<file path="config.mk">
export PLATFORM = ihp-sg13g2
export DESIGN_NAME = mem_arbiter
export DESIGN_NICKNAME = d
export VERILOG_FILES = /design/src/rtl/mem_arbiter_pkg.sv /design/src/rtl/mem_arbiter_hold_timer.sv /design/src/rtl/mem_arbiter.sv
export SDC_FILE = /design/constraint.sdc
export NUM_CORES = 1
export LEC_CHECK = 0
export BUFFER_PORTS_ARGS = -buffer_cell sg13g2_buf_2
export CORE_MARGIN = 22
export CORE_UTILIZATION = 25
export CTS_CLUSTER_DIAMETER = 50
export DETAILED_ROUTE_END_ITERATION = 10
export PLACE_DENSITY = 0.48
export SLEW_MARGIN = 20
export SYNTH_ARGS = -nofsm -noshare
export SYNTH_HDL_FRONTEND = slang
export SYNTH_SLANG_ARGS = --single-unit
</file>
<file path="constraint.sdc">
create_clock -name Clock -period 1.8 [get_ports Clock]
set_input_delay 0.09 -clock Clock [delete_from_list [all_inputs] [get_ports Clock]]
set_output_delay 0.09 -clock Clock [all_outputs]
set_load 0.02 [all_outputs]
</file>
<file path="src/rtl/mem_arbiter_pkg.sv">
// Shared arbiter definitions: FSM state encodings, master ids and the
// tie-break helper used by the grant decision.
package mem_arbiter_pkg;

    typedef logic [1:0] arb_state_t;

    localparam arb_state_t ST_IDLE = 2'b00;
    localparam arb_state_t ST_OWN0 = 2'b01;
    localparam arb_state_t ST_OWN1 = 2'b10;
    localparam arb_state_t ST_TURN = 2'b11;

    localparam logic M0 = 1'b0;
    localparam logic M1 = 1'b1;

    // Winner among the requesters; on a tie the master that did not own last wins.
    function automatic logic pick_master(input logic req0, input logic req1, input logic last);
        logic win;
        if (req0 && req1) begin
            win = ~last;
        end else if (req1) begin
            win = M1;
        end else begin
            win = M0;
        end
        return win;
    endfunction

endpackage

</file>
<file path="src/rtl/mem_arbiter_hold_timer.sv">
// 8-bit saturating hold counter with synchronous clear, count enable and a
// limit compare. expire_o looks at the count including the current cycle,
// so it is high in the last permitted cycle and the owner loses the bus at
// the edge where the count reaches limit_i.
module mem_arbiter_hold_timer (
    input  logic       clk_i,
    input  logic       rst_n_i,
    input  logic       clr_i,
    input  logic       en_i,
    input  logic [7:0] limit_i,
    output logic       expire_o
);

    logic [7:0] cnt_q;
    logic [7:0] cnt_d;
    logic [7:0] cnt_inc;

    // Saturating increment and next-count selection.
    always_comb begin
        cnt_inc = (cnt_q == 8'hFF) ? cnt_q : cnt_q + 8'd1;
        cnt_d   = cnt_q;
        if (clr_i) begin
            cnt_d = 8'd0;
        end else if (en_i) begin
            cnt_d = cnt_inc;
        end
        expire_o = en_i && !clr_i && (cnt_inc >= limit_i);
    end

    // Counter register with synchronous active-low reset.
    always_ff @(posedge clk_i) begin
        if (!rst_n_i) begin
            cnt_q <= 8'd0;
        end else begin
            cnt_q <= cnt_d;
        end
    end

endmodule

</file>
<file path="src/rtl/mem_arbiter.sv">
// Two-master memory bus arbiter: round-robin grant with one idle turnaround
// cycle between owners, hold watchdog, and a zero-latency bus mux selected
// by the registered grant state.
//
// state | meaning
// IDLE  | no owner, arbitrate on current requests
// OWN0  | master 0 owns the bus
// OWN1  | master 1 owns the bus
// TURN  | one dead cycle after a release/revoke, then arbitrate like IDLE
module mem_arbiter
    import mem_arbiter_pkg::*;
#(
    parameter int W        = 9,
    parameter int HOLD_MAX = 63
) (
    input  logic         Clock,
    input  logic         Resetn,
    input  logic         Req0,
    input  logic         Req1,
    input  logic [W-1:0] ADDR0,
    input  logic [W-1:0] ADDR1,
    input  logic [W-1:0] DOUT0,
    input  logic [W-1:0] DOUT1,
    input  logic         Write0,
    input  logic         Write1,
    output logic         Gnt0,
    output logic         Gnt1,
    output logic [W-1:0] MemADDR,
    output logic [W-1:0] MemDOUT,
    output logic         MemWrite,
    output logic         Timeout,
    output logic         TimeoutId
);

    localparam logic [7:0] HOLD_LIM = 8'(HOLD_MAX);

    arb_state_t state_q;
    arb_state_t state_d;
    logic       last_q;
    logic       last_d;
    logic       timeout_q;
    logic       timeout_d;
    logic       tid_q;
    logic       tid_d;
    logic       own;
    logic       expire;
    logic       win;

    assign own = (state_q == ST_OWN0) || (state_q == ST_OWN1);
    assign win = pick_master(Req0, Req1, last_q);

    // Counter is held clear outside ownership so every grant starts from zero.
    mem_arbiter_hold_timer u_hold_timer (
        .clk_i    (Clock),
        .rst_n_i  (Resetn),
        .clr_i    (!own),
        .en_i     (own),
        .limit_i  (HOLD_LIM),
        .expire_o (expire)
    );

    // Next-state, round-robin memory and watchdog decisions.
    always_comb begin
        state_d   = state_q;
        last_d    = last_q;
        timeout_d = 1'b0;
        tid_d     = tid_q;
        case (state_q)
            ST_OWN0: begin
                if (!Req0) begin
                    state_d = ST_TURN;
                    last_d  = M0;
                end else if (expire) begin
                    state_d   = ST_TURN;
                    last_d    = M0;
                    timeout_d = 1'b1;
                    tid_d     = M0;
                end
            end
            ST_OWN1: begin
                if (!Req1) begin
                    state_d = ST_TURN;
                    last_d  = M1;
                end else if (expire) begin
                    state_d   = ST_TURN;
                    last_d    = M1;
                    timeout_d = 1'b1;
                    tid_d     = M1;
                end
            end
            default: begin
                if (Req0 || Req1) begin
                    state_d = (win == M1) ? ST_OWN1 : ST_OWN0;
                end else begin
                    state_d = ST_IDLE;
                end
            end
        endcase
    end

    // State registers; last resets to master 1 so master 0 wins the first tie.
    always_ff @(posedge Clock) begin
        if (!Resetn) begin
            state_q   <= ST_IDLE;
            last_q    <= M1;
            timeout_q <= 1'b0;
            tid_q     <= M0;
        end else begin
            state_q   <= state_d;
            last_q    <= last_d;
            timeout_q <= timeout_d;
            tid_q     <= tid_d;
        end
    end

    // Bus mux: owner's lines pass straight through, otherwise the bus is quiet.
    always_comb begin
        MemADDR  = '0;
        MemDOUT  = '0;
        MemWrite = 1'b0;
        case (state_q)
            ST_OWN0: begin
                MemADDR  = ADDR0;
                MemDOUT  = DOUT0;
                MemWrite = Write0;
            end
            ST_OWN1: begin
                MemADDR  = ADDR1;
                MemDOUT  = DOUT1;
                MemWrite = Write1;
            end
            default: begin
                MemADDR  = '0;
                MemDOUT  = '0;
                MemWrite = 1'b0;
            end
        endcase
    end

    assign Gnt0      = (state_q == ST_OWN0);
    assign Gnt1      = (state_q == ST_OWN1);
    assign Timeout   = timeout_q;
    assign TimeoutId = tid_q;

endmodule

</file>
After elaboration in Yosys (flattened, before gate mapping)
Cells that the tools add are included.
- input port bits: 42
- flip-flop bits (word level): 13
- word-level logic and storage cells: 49
- reductions and logical operators: 8
- add/subtract/negate cells: 1
- multiplexer cells: 24
- order comparisons: 1
- eq/ne operators: 9
- bitwise operators: 1
- operator list (kind ; number):
    9-bit case mux with 2 select lines ; 2
    1-bit 2-to-1 mux ; 11
    2-bit 2-to-1 mux ; 5
    8-bit by 1-bit adder with 8-bit output, second input constant ; 1
    8-bit == test, second input constant ; 1
    8-bit by 6-bit greater-or-equal comparator with 1-bit output, second input constant ; 1
    8-bit 2-to-1 mux ; 1
    1-bit case mux with 2 select lines ; 4
    3-bit by 2-bit != test with 1-bit output, second input constant ; 2
    5-bit AND reduction ; 1
    2-bit by 1-bit != test with 1-bit output, second input constant ; 2
    2-bit != test, second input constant ; 2
    2-bit case mux with 2 select lines ; 1
    3-bit AND reduction ; 1
    2-bit by 1-bit == test with 1-bit output, second input constant ; 1
    2-bit == test, second input constant ; 1
    1-bit logical AND ; 2
    1-bit logical OR ; 2
    2-bit AND reduction ; 1
    2-bit nonzero test ; 1
    1-bit inverter ; 1

Depth between registers and ports, before layout
- depth after elaboration: 7
- mapped depth: 5
- gate-level depth less buffers: 4

Modules after synthesis
Synthesis repeated with hierarchy kept, for this count alone.
- cells, all modules: 191
- area, all modules: 2395.9 sq um
- modules (own cells, without submodules) (module ; instances ; area an instance (sq um) ; cells each):
    mem_arbiter_hold_timer ; 1 ; 1400.6 ; 107
    mem_arbiter ; 1 ; 995.3 ; 84

Worst setup path after synthesis
No wires, ideal clock.
- path type: reg-to-reg
- start: reg u_hold_timer.cnt_q[0]
- end: reg u_hold_timer.cnt_q[5]
- cell stages (with the launch flop): 5
- path slack: 0.954 ns
- path buffers: 0
- data arrival time: 0.726 ns
- library setup time: 0.120 ns
- required time: 1.680 ns
- cells stage by stage: dfrbpq_1 and3_2 and3_2 mux2_1 nor2_1
- word-level cells in the longest chain between the ends: 2
- ends and longest elaborated chain (item ; RTL line ; RTL):
    start: declaration ; mem_arbiter_hold_timer.sv:14 ; logic [7:0] cnt_q;
    start signal: assignment ; mem_arbiter_hold_timer.sv:35 ; cnt_q <= cnt_d;
    8-bit by 1-bit adder with 8-bit output / 8-bit == test (equally long branches) ; mem_arbiter_hold_timer.sv:20 ; cnt_inc = (cnt_q == 8'hFF) ? cnt_q : cnt_q + 8'd1;
    8-bit 2-to-1 mux (*) ; mem_arbiter_hold_timer.sv:20 ;
Every way passes the cells marked *; elsewhere a longest branch is shown, timed or not.
A chain may end at the register's enable or synchronous reset.

Worst setup path after layout
- start: reg state_q[1]
- end: out MemDOUT[4]
- word-level cells in the longest chain between the ends: 2
- ends and longest elaborated chain (item ; RTL line ; RTL):
    start: declaration ; mem_arbiter.sv:37 ; arb_state_t state_q;
    start signal: assignment ; mem_arbiter.sv:109 ; state_q <= state_d;
    2-bit == test / 2-bit by 1-bit == test with 1-bit output (equally long branches) ; mem_arbiter.sv:121 ; case (state_q)
    9-bit case mux with 2 select lines (*) ; mem_arbiter.sv:121 ;
    end: declaration ; mem_arbiter.sv:29 ; output logic [W-1:0] MemDOUT,
Marked as above.

==> reports/qor.csv <==
metric,value,unit
post-place-ws,0.723,ns
antenna_found_initial,0,
slew_headroom,0.938,
gp_congestion,0.488,
dp_hpwl,4.16,mm
cp.arrival,1.16,ns
wl_metal4,191,um
num_vias,990,
cts_resized,0,
grt_pass1_vias,1010,
synth-warning-count,1,
drt-total-wl,4.77,mm
wl_per_cell,24.9,um
finalMaxSlewViolations,0,
grt.total_usage,0.0427,
metal3_length,1.31,mm
grt_max_degree,9,
n_antenna_cell,0,
path_class,flop to primary output,
postCtsSetupBuffers,0,
start_util,0.260,
final_cells,192,
start_kind,flop,
grt_pass1_wl,6.99,mm
finalCriticalPeriod,1.25,ns
dp_cells,188,
syn_area,0.00154,sq mm
crit_path_end_kind,primary output,
cp.required,1.71,ns
clock_latency,0.17,ns
setup_violations,0,
irDropWorstVdd,2300,uV
drc,0,
drv_fanout,0,
die_w,122,um
port_buffers,64,
r2r_start,state_q[1],
fin_worst_skew,0.00108,ns
cts_hold_buf,0,
p_per_area,354,mW/mm^2
r2r_cells,5,
critPathCapture,MemDOUT[4],
post-route-util,0.381,
tritoncts,built,
nets,235,
htree_levels,1,
drive_gt1_frac,0.370,
status,finished clean,
yosysSeqAreaShare,0.414,
core_area,0.00591,sq mm
yosys_register_bits,13,
tns,0,ns
regToRegSetupSlack,0.73,ns
die-area,0.0150,sq mm
tap_cells,0,
critPathMaxFanout,8,
io_pins,65,
maxCapViolations,0,
p_total,0.000798,W
mostFrequentLayoutCells,"buf_2, inv_1, a22oi_1",
finalHoldViolCount,0,
rsz0062_at_grt,no,
layout_setup_ws,0.548,ns
dr.pass1.iters,4,
startpoint,state_q[1],
cts.clk_slew.worst_paths,0.05,ns
worst_pin_slew,0.155,ns
rr_endpoint,u_hold_timer.cnt_q[6],
clock_path_buffers,2,
antenna_left,0,
max_freq,0.799,GHz
avgSynthCellArea,13.9,sq um
metal2_length,3.28,mm
syn2layout_area_growth,46.2,%
ys_types,25,
gr-total-overflow,0,
min_path_type,primary input to flop,
power_leakage,232,nW
numCtsBuffers,3,
fin_crit_sh,0.695,
placementRows,20,
cts.sink_count,13,
root_buffer,buf_4,
syn-instance-count,111,
final_common_cell,buf_2,
viasPerCell,5.16,
die_h,122,um
drt_iter0_markers,43,
==> flip-flops by register name, summed over array words and instances, names as in the netlist <==
signal / cells
state_q: 2
Timeout: 1
u_hold_timer.cnt_q: 8
last_q: 1
TimeoutId: 1
==> critical path: stages (launching register included) <==
cell	delay, ns
dfrbpq_1	0.20
nor2b_1	0.16
buf_1	0.18
buf_1	0.20
a22oi_1	0.11
inv_1	0.05
buf_2	0.10
==> routing by layer <==
layer	track usage	share of wire
Metal3	0.0451	0.27
Metal5	0	0
Metal4	0	0.040
Metal2	0.138	0.69
==> area by class of cell <==
| class | count | area, sq um |
|---|---|---|
| flip-flops and latches | 13 | 637 |
| fillers | 419 | 3660 |
| repair buffers | 71 | 631 |
| clock inverters | 1 | 5.44 |
| clock buffers | 3 | 43.5 |
| inverters | 23 | 125 |
| tie cells | 13 | 94.3 |
| multi-input cells | 68 | 715 |
==> cells in the mapped netlist (all sizes together) <==
cell type,instances,area [sq um]
inv,23,125
a22oi,22,239
dfrbpq,13,637
a21oi,10,96.2
buf,6,56.2
nand3,5,45.4
and2,4,36.3
nor2,4,29.0
nor2b,4,39.9
and3,3,38.1
and4,3,43.5
nor3,3,27.2
mux2,2,36.3
nand2b,2,18.1
or2,2,18.1
nand3b,1,12.7
nand4,1,10.9
o21ai,1,9.07
tiehi,1,7.26
xnor2,1,14.5
==> worst min path at each step <==
| stage | start | endpoint | slack, ns | depth (start not counted) |
|---|---|---|---|---|
| after CTS | Req0 | state_q[0] | 0.1 | 3 |
| final | Req0 | state_q[0] | 0.10 | 3 |
| after global routing | Resetn | state_q[1] | 0.11 | 2 |
| after detailed placement | Req0 | state_q[0] | 0.29 | 3 |
| after global placement | Resetn | last_q | 0.29 | 2 |
| after floorplan | Resetn | last_q | 0.17 | 1 |
==> report_power, final <==
group | switching [W] | internal [W] | total [W]
Sequential | 0.00000711 | 0.000406 | 0.000413
Combinational | 0.000150 | 0.000108 | 0.000258
Clock | 0.0000631 | 0.0000632 | 0.000127
Total | 0.000220 | 0.000577 | 0.000798
==> metrics by stage <==
step                hold slack [ns]  instance area, sq um
finish                        0.103                  2250
global route                  0.111                  2250
CTS                          0.0985                  2250
detailed placement            0.287                  2200
global placement              0.291                  2200
floorplan                     0.175                  1630
==> cells by family (layout without fill, tap and decap cells) <==
family	count (synthesis)	after routing	synth area share
AO/OA/AOI/OAI	33	33	0.223
other	1	13	0.00471
flip-flops	13	13	0.414
XOR/XNOR	1	1	0.00943
buffers and inverters	29	98	0.118
AND/OR/NAND/NOR	32	32	0.207
multiplexers	2	2	0.0236
Power figures use the tool's default switching activity.
